### src/rtl/nmcu_pkg.sv
// Shared NMCU width constants used by the dispatcher and its datapath interfaces.
package nmcu_pkg;

    localparam int ADDR_WIDTH = 32;
    localparam int LEN_WIDTH  = 16;
    localparam int DATA_WIDTH = 32;
    localparam int DIM_WIDTH  = 8;

endpackage

### src/rtl/instr_pkg.sv
// Instruction/response formats, opcodes, status codes and dispatcher FSM states.
package instr_pkg;

    import nmcu_pkg::*;

    localparam logic [3:0] OP_NOP    = 4'h0;
    localparam logic [3:0] OP_LOAD   = 4'h1;
    localparam logic [3:0] OP_STORE  = 4'h2;
    localparam logic [3:0] OP_MATMUL = 4'h3;
    localparam logic [3:0] OP_HALT   = 4'h4;

    localparam logic [1:0] RESP_OK   = 2'd0;
    localparam logic [1:0] RESP_ERR  = 2'd1;
    localparam logic [1:0] RESP_BUSY = 2'd2;

    typedef struct packed {
        logic [3:0]            opcode;
        logic [ADDR_WIDTH-1:0] addr;
        logic [LEN_WIDTH-1:0]  len;
        logic [DIM_WIDTH-1:0]  mat_n;
        logic [DIM_WIDTH-1:0]  mat_m;
        logic [DIM_WIDTH-1:0]  mat_k;
    } instruction_t;

    typedef struct packed {
        logic                  valid;
        logic [1:0]            status;
        logic [DATA_WIDTH-1:0] data;
    } nmcu_cpu_resp_t;

    typedef enum logic [2:0] {
        ST_IDLE,
        ST_ISSUE,
        ST_WAIT,
        ST_RESP,
        ST_HALTED
    } dispatch_state_t;

    function automatic logic matmul_dims_ok(input instruction_t instr);
        return (instr.mat_n != '0) && (instr.mat_m != '0) && (instr.mat_k != '0);
    endfunction

endpackage

### src/rtl/nmcu_instr_fifo.sv
// In-order synchronous instruction FIFO; DEPTH must be a power of two so the
// pointers wrap for free.
module nmcu_instr_fifo
    import instr_pkg::*;
#(
    parameter int DEPTH = 4
) (
    input  logic         clk,
    input  logic         rst_n,
    input  logic         push,
    input  instruction_t wr_data,
    input  logic         pop,
    output instruction_t rd_data,
    output logic         full,
    output logic         empty
);

    localparam int PTR_W = $clog2(DEPTH);

    instruction_t       mem [DEPTH];
    logic [PTR_W-1:0]   wr_ptr;
    logic [PTR_W-1:0]   rd_ptr;
    logic [PTR_W:0]     count;
    logic               do_push;
    logic               do_pop;

    assign full    = (count == (PTR_W+1)'(DEPTH));
    assign empty   = (count == '0);
    assign do_push = push && !full;
    assign do_pop  = pop && !empty;
    assign rd_data = mem[rd_ptr];

    always_ff @(posedge clk or negedge rst_n) begin
        if (!rst_n) begin
            wr_ptr <= '0;
            rd_ptr <= '0;
            count  <= '0;
        end else begin
            if (do_push) begin
                wr_ptr <= wr_ptr + 1'b1;
            end
            if (do_pop) begin
                rd_ptr <= rd_ptr + 1'b1;
            end
            case ({do_push, do_pop})
                2'b10:   count <= count + 1'b1;
                2'b01:   count <= count - 1'b1;
                default: count <= count;
            endcase
        end
    end

    // Storage needs no reset: entries are only visible once the count covers them.
    always_ff @(posedge clk) begin
        if (do_push) begin
            mem[wr_ptr] <= wr_data;
        end
    end

endmodule

### src/rtl/nmcu_instr_dispatcher.sv
// NMCU front end: queues CPU instructions, issues them one at a time to the datapath
// and returns one response per executed op. Optional macro: NMCU_DISPATCH_ILLEGAL_CHK_EN.
module nmcu_instr_dispatcher
    import nmcu_pkg::*;
    import instr_pkg::*;
#(
    parameter int FIFO_DEPTH = 4
) (
    input  logic                  clk,
    input  logic                  rst_n,
    input  logic                  cpu_valid_i,
    output logic                  cpu_ready_o,
    input  instruction_t          cpu_instr_i,
    output nmcu_cpu_resp_t        resp_o,
    input  logic                  resp_ready_i,
    output logic                  exe_valid_o,
    input  logic                  exe_ready_i,
    output instruction_t          exe_instr_o,
    input  logic                  exe_done_i,
    input  logic [DATA_WIDTH-1:0] exe_data_i,
    input  logic                  exe_error_i,
    output logic                  busy_o,
    output logic                  halted_o
);

    dispatch_state_t       state_q;
    dispatch_state_t       state_d;

    instruction_t          fifo_head;
    logic                  fifo_full;
    logic                  fifo_empty;
    logic                  fifo_push;
    logic                  fifo_pop;

    instruction_t          exe_instr_q;
    logic                  halt_q;
    logic                  resp_load;
    logic [1:0]            resp_status_d;
    logic [DATA_WIDTH-1:0] resp_data_d;
    logic [1:0]            resp_status_q;
    logic [DATA_WIDTH-1:0] resp_data_q;
    logic [1:0]            done_status;
    logic [DATA_WIDTH-1:0] done_data;

    // Ready deliberately ignores a same-cycle pop so it stays a simple registered-state decode.
    assign cpu_ready_o = !fifo_full && (state_q != ST_HALTED);
    assign fifo_push   = cpu_valid_i && cpu_ready_o;

    nmcu_instr_fifo #(
        .DEPTH (FIFO_DEPTH)
    ) u_fifo (
        .clk     (clk),
        .rst_n   (rst_n),
        .push    (fifo_push),
        .wr_data (cpu_instr_i),
        .pop     (fifo_pop),
        .rd_data (fifo_head),
        .full    (fifo_full),
        .empty   (fifo_empty)
    );

    assign done_status = exe_error_i ? RESP_ERR : RESP_OK;
    assign done_data   = (exe_instr_q.opcode == OP_STORE) ? '0 : exe_data_i;

    always_comb begin
        state_d       = state_q;
        fifo_pop      = 1'b0;
        resp_load     = 1'b0;
        resp_status_d = RESP_OK;
        resp_data_d   = '0;

        case (state_q)
            ST_IDLE: begin
                if (!fifo_empty) begin
                    fifo_pop = 1'b1;
                    case (fifo_head.opcode)
                        OP_NOP: begin
                            state_d = ST_IDLE;
                        end
                        OP_HALT: begin
                            resp_load = 1'b1;
                            state_d   = ST_RESP;
                        end
                        OP_LOAD, OP_STORE: begin
                            state_d = ST_ISSUE;
                        end
                        OP_MATMUL: begin
`ifdef NMCU_DISPATCH_ILLEGAL_CHK_EN
                            if (matmul_dims_ok(fifo_head)) begin
                                state_d = ST_ISSUE;
                            end else begin
                                resp_load     = 1'b1;
                                resp_status_d = RESP_ERR;
                                state_d       = ST_RESP;
                            end
`else
                            state_d = ST_ISSUE;
`endif
                        end
                        default: begin
`ifdef NMCU_DISPATCH_ILLEGAL_CHK_EN
                            resp_load     = 1'b1;
                            resp_status_d = RESP_ERR;
                            state_d       = ST_RESP;
`else
                            state_d = ST_IDLE;
`endif
                        end
                    endcase
                end
            end
            ST_ISSUE: begin
                if (exe_ready_i) begin
                    if (exe_done_i) begin
                        resp_load     = 1'b1;
                        resp_status_d = done_status;
                        resp_data_d   = done_data;
                        state_d       = ST_RESP;
                    end else begin
                        state_d = ST_WAIT;
                    end
                end
            end
            ST_WAIT: begin
                if (exe_done_i) begin
                    resp_load     = 1'b1;
                    resp_status_d = done_status;
                    resp_data_d   = done_data;
                    state_d       = ST_RESP;
                end
            end
            ST_RESP: begin
                if (resp_ready_i) begin
                    state_d = halt_q ? ST_HALTED : ST_IDLE;
                end
            end
            ST_HALTED: begin
                state_d = ST_HALTED;
            end
            default: begin
                state_d = ST_IDLE;
            end
        endcase
    end

    always_ff @(posedge clk or negedge rst_n) begin
        if (!rst_n) begin
            state_q <= ST_IDLE;
        end else begin
            state_q <= state_d;
        end
    end

    // Every popped word, even a dropped NOP, lands in the issue register; halt_q
    // remembers whether the op now retiring was HALT.
    always_ff @(posedge clk or negedge rst_n) begin
        if (!rst_n) begin
            exe_instr_q   <= '0;
            halt_q        <= 1'b0;
            resp_status_q <= RESP_OK;
            resp_data_q   <= '0;
        end else begin
            if (fifo_pop) begin
                exe_instr_q <= fifo_head;
                halt_q      <= (fifo_head.opcode == OP_HALT);
            end
            if (resp_load) begin
                resp_status_q <= resp_status_d;
                resp_data_q   <= resp_data_d;
            end
        end
    end

    always_comb begin
        resp_o = '0;
        if (state_q == ST_RESP) begin
            resp_o.valid  = 1'b1;
            resp_o.status = resp_status_q;
            resp_o.data   = resp_data_q;
        end
    end

    assign exe_valid_o = (state_q == ST_ISSUE);
    assign exe_instr_o = exe_instr_q;
    assign busy_o      = (state_q != ST_IDLE) || !fifo_empty;
    assign halted_o    = (state_q == ST_HALTED);

endmodule
### config.mk
export PLATFORM = asap7
export DESIGN_NAME = nmcu_instr_dispatcher
export DESIGN_NICKNAME = d
export VERILOG_FILES = /design/src/rtl/nmcu_pkg.sv /design/src/rtl/instr_pkg.sv /design/src/rtl/nmcu_instr_fifo.sv /design/src/rtl/nmcu_instr_dispatcher.sv
export SDC_FILE = /design/constraint.sdc
export NUM_CORES = 1
export LEC_CHECK = 0
export BUFFER_PORTS_ARGS = -buffer_cell BUFx2_ASAP7_75t_R
export CAP_MARGIN = 40
export CORE_ASPECT_RATIO = 0.5
export CORE_UTILIZATION = 55
export CORNER = BC
export CTS_BUF_LIST = BUFx4_ASAP7_75t_R
export DETAILED_ROUTE_END_ITERATION = 6
export HOLD_SLACK_MARGIN = 12.0
export PLACE_DENSITY_LB_ADDON = 0.25
export RECOVER_POWER = 50
export SYNTH_ARGS = -nofsm -noshare
export SYNTH_HDL_FRONTEND = slang
export SYNTH_HIERARCHICAL = 1
export SYNTH_MINIMUM_KEEP_SIZE = 0
export SYNTH_SLANG_ARGS = --single-unit
### constraint.sdc
# times in ps, capacitances in fF
create_clock -name clk -period 350 [get_ports clk]
set_input_delay 17.5 -clock clk [delete_from_list [all_inputs] [get_ports clk]]
set_output_delay 17.5 -clock clk [all_outputs]
set_load 1 [all_outputs]
==> run_results.csv, run 1 <==
group,metric,value,unit
sta,skew,6.07,ps
clocking,insertion_delay,77,ps
worst_hold_path,min_from,"exe_error_i",
power,p_sw,3920,uW
power,leakage,0.189,uW
drt,topRoutingLayerUsed,"M5",
logic_synthesis,synthAdderAreaFrac,0,%
sta,setup_viol,0,
drt,ant_nets,0,
drt,vias,22500,
finish,fin_util,71.7,%
critical_path,worst_setup_path_end_kind,"flip-flop",
critical_path,cp-startpoint,"u_fifo/rd_ptr[0]",
die,design.core.area,499,um^2
clocking,cts.sinks,424,
drt,drc,0,
drt,vias_per_cell,6.79,
clocking,ctsResizeCount,0,
drt,m2Wirelength,2.27,mm
die,die-area,608,um^2
clocking,cts_hold_buf,530,
logic_synthesis,synth_comb_area_leader,"compound AO/OA/AOI/OAI gates",
critical_path,reg2reg_depth,7,
placed_design,place.port_buffers,228,
global_routing,track_usage,11.9,%
sta,min_period,325,ps
clocking,htree_num_levels,3,
drt,m3_length,3.32,mm
die,io_pins,230,
die,die_h,17.9,um
placed_design,placed_area,298,um^2
logic_synthesis,synth_xor_area_share,0.287,%
critical_path,criticalPathCategory,"reg -> reg",
logic_synthesis,yosysWarnings,33,
critical_path,worstPathArrival,385,ps
worst_hold_path,min_path_type,"in -> reg",
logic_synthesis,ys_ff_latch,424,
logic_synthesis,yosysSeqAreaShare,48.0,%
drt,wirelength,6.56,mm
global_routing,grt_max_degree,80,
power,swShare,36.1,%
logic_synthesis,ys_types,36,
drt,routedWlPerCell,1.98,um
global_routing,overflow,0,
power,p_comb_share,48.5,%
logic_synthesis,synth-simple-area-share,16.9,%
sta,max-slew-margin-rel,45.3,%
worst_hold_path,hold_path_depth,7,
critical_path,cp_data_required_time,410,ps
logic_synthesis,synth_area,280,um^2
sta,period_share,92.9,%
critical_path,crit_fanout,74,
sta,slew_violations,0,
drt,drtIter0Drc,523,
critical_path,cp-start-kind,"flip-flop",
sta,fmax,3080,MHz
clocking,clk_pin_slew,17,ps
global_routing,grt_pass1_wl,9.63,mm
job,cap_viol_max_count,0,
run_status,outcome,"finished, final reports clean",
logic_synthesis,synthCells,2148,
power,p_int,6950,uW
critical_path,reg2reg_from,"u_fifo/rd_ptr[0]",
sta,hold_ws,16.7,ps
finish,final_area,358,um^2
global_routing,grt_pass1_vias,20200,
die,die_x,33.9,um
clocking,postCtsSetupBuffers,0,
power,pwr-share-seq,38.2,%
clocking,cts_tree,"done",
finish,drive_above_1_share,37.5,%
finish,syn2layout_area_growth,28.0,%
power,clkPwrFrac,13.2,%
sta,fin_setup_tns,0,ps
power,ir_drop,11.4,mV
drt,m4_length,710,um
sta,rsz0062_at_grt,"false",
finish,layout_commonest_cell,"BUFx2",
die,rows,58,
finish,layout_common_cells,"BUFx2 (919), AO21x1 (521), NOR2x1 (385)",
clocking,cts_buffer_depth,3,
clocking,cts_root_buf,"BUFx4",
die,start_util,56.0,%
drt,dr.pass1.iters,4,
logic_synthesis,syn_area_per_cell,0.130,um^2
finish,nets,3233,
placed_design,post-dp-hpwl,3.48,mm
power,powerDensity,30400,nW/um^2
placed_design,gp_congestion,0.542,
sta,tightestPinTransition,175,ps
sta,hold_viol,0,
logic_synthesis,synth_compound_area_share,25.4,%
clocking,cts_made_buffers,68,
finish,antenna_cells,0,
[stage by stage]
stage	power [uW]	setup slack [ps]	std cells
2_1_floorplan	8370	82.1	2266
5_1_grt	11200	21.8	3318
3_3_place_gp	8890	60.5	2521
6_report	10900	24.8	3318
3_5_place_dp	8940	64.9	2522
4_1_cts	10700	60.5	3176
[critical path, stage by stage, from the launching register on]
cell	delay (ps)
DFFASRHQNx1	70
BUFx6f	33
BUFx16f	32
BUFx3	54
NAND2x1	17
OA211x2	21
AO21x1	12
AO21x1	13
[final timing paths]
check	endpoint	slack (ps)
max in group asynchronous	exe_instr_o[32]	203
worst max register to register	exe_instr_o[21]	25
worst max-delay path	exe_instr_o[21]	25
min in group asynchronous	resp_data_q[26]	22
worst min-delay path	resp_status_q[0]	17
worst min register to register	halt_q	39
[sequential cells by signal (all words and copies together), names as in the netlist]
signal,count
u_fifo/mem,304
resp_data_q,32
u_fifo/rd_ptr,2
exe_instr_o,76
u_fifo/wr_ptr,2
state_q,3
u_fifo/count,3
resp_status_q,1
halt_q,1
[power groups by stage]
stage	combinational, uW	sequential, uW	clock (uW)
global placement	4690	4190	0
global route	5500	4200	1510
floorplan	4250	4130	0
CTS	5150	4150	1430
detailed placement	4740	4200	0
finish	5280	4160	1440
[layer usage]
layer / vias up / track usage, %
M5: 0 / 3.00
M1: 8824 / -
M4: 309 / 2.67
M7: - / 0
M3: 1613 / 24.3
M6: 0 / 0
M2: 11800 / 28.2
[synth_stat cells, drive strengths merged]
library cell / instances / area share (%)
AO21: 531 / 17
NOR2: 385 / 12
DFFHQN: 304 / 32
INV: 277 / 4.3
BUF: 167 / 5.0
DFFASRHQN: 120 / 16
OA211: 82 / 3.4
NAND2: 80 / 2.5
AOI21: 78 / 3.3
AND3: 42 / 1.3
AO32: 32 / 1.3
OR3: 9 / 0.28
AND2: 7 / 0.24
OA21: 5 / 0.18
OAI21: 4 / 0.17
OR2: 4 / 0.16
XNOR2: 4 / 0.23
AND4: 3 / 0.11
OR4: 3 / 0.11
OA31: 2 / 0.16
TIEHI: 2 / 0.031
AO31: 1 / 0.083
AOI211: 1 / 0.063
NAND3: 1 / 0.10
OA222: 1 / 0.063
OR5: 1 / 0.042
TIELO: 1 / 0.016
XOR2: 1 / 0.057
[cells by family after synthesis]
kind of cell / Yosys count
buffers and inverters: 444
flip-flops: 424
other: 3
AO/OA/AOI/OAI: 737
XOR/XNOR: 5
AND/OR/NAND/NOR: 535
[layout make-up]
type / count / area [um^2]
fill: 2336 / 141
sequential: 424 / 134
multi-input combinational: 1277 / 119
timing repair buffer: 949 / 70.9
inverter: 277 / 12.1
clock buffer: 112 / 11.4
tie: 121 / 5.29
tap: 146 / 4.26
clock inverter: 12 / 0.671
(Power assumes the default switching activity.)
==> inputs of run 2 (changes only) <==
--- a/config.mk
+++ b/config.mk
@@ -8,7 +8,7 @@
 export BUFFER_PORTS_ARGS = -buffer_cell BUFx2_ASAP7_75t_R
 export CAP_MARGIN = 40
 export CORE_ASPECT_RATIO = 0.5
-export CORE_UTILIZATION = 55
+export CORE_UTILIZATION = 41
 export CORNER = BC
 export CTS_BUF_LIST = BUFx4_ASAP7_75t_R
 export DETAILED_ROUTE_END_ITERATION = 6
==> constraint.sdc (replaced) <==
# times in ps, capacitances in fF
create_clock -name clk -period 372 [get_ports clk]
set_input_delay 18.6 -clock clk [delete_from_list [all_inputs] [get_ports clk]]
set_output_delay 18.6 -clock clk [all_outputs]
set_load 1 [all_outputs]
==> run 2 against run 1 <==
Against the previous run:
- clock skew shrank 1.0 ps
- combinational power shrank 6.8%
- die area grew 31%
- routed wire length shrank 1.4%
- sequential power shrank 6.0%
- worst setup slack gained 16 ps
- critical path type unchanged
- critical endpoint is now u_fifo/mem[1][0]
- largest power group unchanged
==> run_results.csv, run 2 (synthesis results as in run 1) <==
group,metric,value,unit
run_status,outcome,"finished, final reports clean",
worst_hold_path,min_path_type,"in -> reg",
global_routing,overflow,0,
sta,slew_violations,0,
drt,drc,0,
placed_design,dp_cells,2547,
sta,hold_ws,18.2,ps
clocking,htree_num_levels,3,
placed_design,place.port_buffers,228,
finish,largest_register_ffs,304,
critical_path,criticalPathCategory,"reg -> reg",
sta,rsz0062_at_grt,"false",
critical_path,crit_fanout,45,
die,die-area,797,um^2
power,powerDensity,28500,nW/um^2
power,leakage,0.190,uW
finish,regArea,134,um^2
finish,layout_common_cells,"BUFx2 (912), AO21x1 (521), NOR2x1 (384)",
critical_path,worstPathArrival,398,ps
die,rows,68,
drt,dr.pass1.iters,4,
finish,stdcell_count,3350,
sta,period_share,89.0,%
drt,routedWlPerCell,1.93,um
finish,drive_above_1_share,37.7,%
clocking,cts_made_buffers,70,
sta,max-slew-margin-rel,48.5,%
sta,fin_setup_tns,0,ps
sta,min_period,331,ps
clocking,clk_pin_slew,16,ps
drt,m2Wirelength,2.45,mm
die,start_util,41.3,%
global_routing,grt_max_degree,77,
placed_design,post-dp-hpwl,3.66,mm
die,io_pins,230,
power,p_total,10200,uW
drt,m4_length,457,um
placed_design,gp_congestion,0.540,
drt,vias,22100,
sta,tightestPinTransition,165,ps
global_routing,track_usage,9.21,%
clocking,cts_buffer_depth,3,
drt,vias_per_cell,6.61,
clocking,insertion_delay,76,ps
drt,ant_nets,0,
drt,drtIter0Drc,425,
clocking,cts.sinks,424,
global_routing,grt_pass1_wl,9.66,mm
finish,regMostFlops,"u_fifo/mem",
finish,antenna_cells,0,
critical_path,cp-start-kind,"flip-flop",
finish,multiInputGateArea,119,um^2
clocking,postCtsSetupBuffers,0,
finish,syn2layout_area_growth,28.4,%
finish,fillCellCount,3518,
sta,fmax,3020,MHz
sta,setup_viol,0,
clocking,cts_tree,"done",
drt,m3_length,3.18,mm
power,ir_drop,8.97,mV
die,design.core.area,677,um^2
finish,nets,3236,
finish,layout_commonest_cell,"BUFx2",
drt,wirelength,6.47,mm
die,die_x,38.9,um
critical_path,cp_data_required_time,440,ps
die,die_h,20.5,um
drt,topRoutingLayerUsed,"M5",
clocking,cts_root_buf,"BUFx4",
finish,fin_util,53.0,%
sta,skew,5.02,ps
sta,hold_viol,0,
global_routing,grt_pass1_vias,20200,
critical_path,worst_setup_path_end_kind,"flip-flop",
job,cap_viol_max_count,0,
run 2: cell count changes in the layout (fill, tap and decap cells not counted), sizes merged:
cell,change
BUF,+5
INV,+2
run 2: where the power goes:
part	total [uW]	internal (uW)	leakage (uW)	switching, uW
combinational	4920	2580	0.120	2340
clock	1390	744	0.00925	649
sequential	3910	3240	0.0608	670
total	10200	6560	0.190	3660
run 2: routing by layer:
metal	vias up	global-route usage, %
M7	-	0
M6	0	0
M5	0	2.76
M4	384	1.87
M3	1161	19.2
M2	11800	21.0
M1	8835	-
run 2: what timing repair did:
action,4_1_cts,5_1_grt
hold buffers,536,137
endpoints found under the hold margin,464,60
gates resized for setup,0,0
run 2: layout make-up:
type | count | share of cell area, %
well taps | 171 | 1.39
inverters | 277 | 3.38
flip-flops and latches | 424 | 37.3
clock buffers | 116 | 3.30
tie cells | 121 | 1.47
repair buffers | 950 | 19.8
multi-input cells | 1277 | 33.1
clock inverters | 14 | 0.219
run 2: worst paths after layout:
check                                     start           endpoint  slack, ps  cells past startpoint
worst max-delay path            u_fifo/count[0]   u_fifo/mem[1][0]         41                      9
min in group asynchronous                 rst_n   u_fifo/wr_ptr[1]         27                      7
worst max register to register  u_fifo/count[0]   u_fifo/mem[1][0]         41                      9
worst min-delay path            cpu_instr_i[17]  u_fifo/mem[3][17]         18                      7
worst min register to register           halt_q             halt_q         39                      1
max in group asynchronous                 rst_n    exe_instr_o[64]        247                      8
run 2: through the flow:
step	cell area [um^2]	setup slack (ps)
2_1_floorplan	285	104
3_3_place_gp	298	74.2
3_5_place_dp	298	75.3
4_1_cts	350	67.6
5_1_grt	359	30.2
6_report	359	41.0
run 2: critical path: stages, from the launching register on:
cell and delay (ps):
DFFASRHQNx1 57, NAND2x2 21, NOR2x1 17, NOR2x1 13, AND2x2 22, OA211x2 24, AND2x2 66, BUFx2 52
AO21x1 21, BUFx2 13
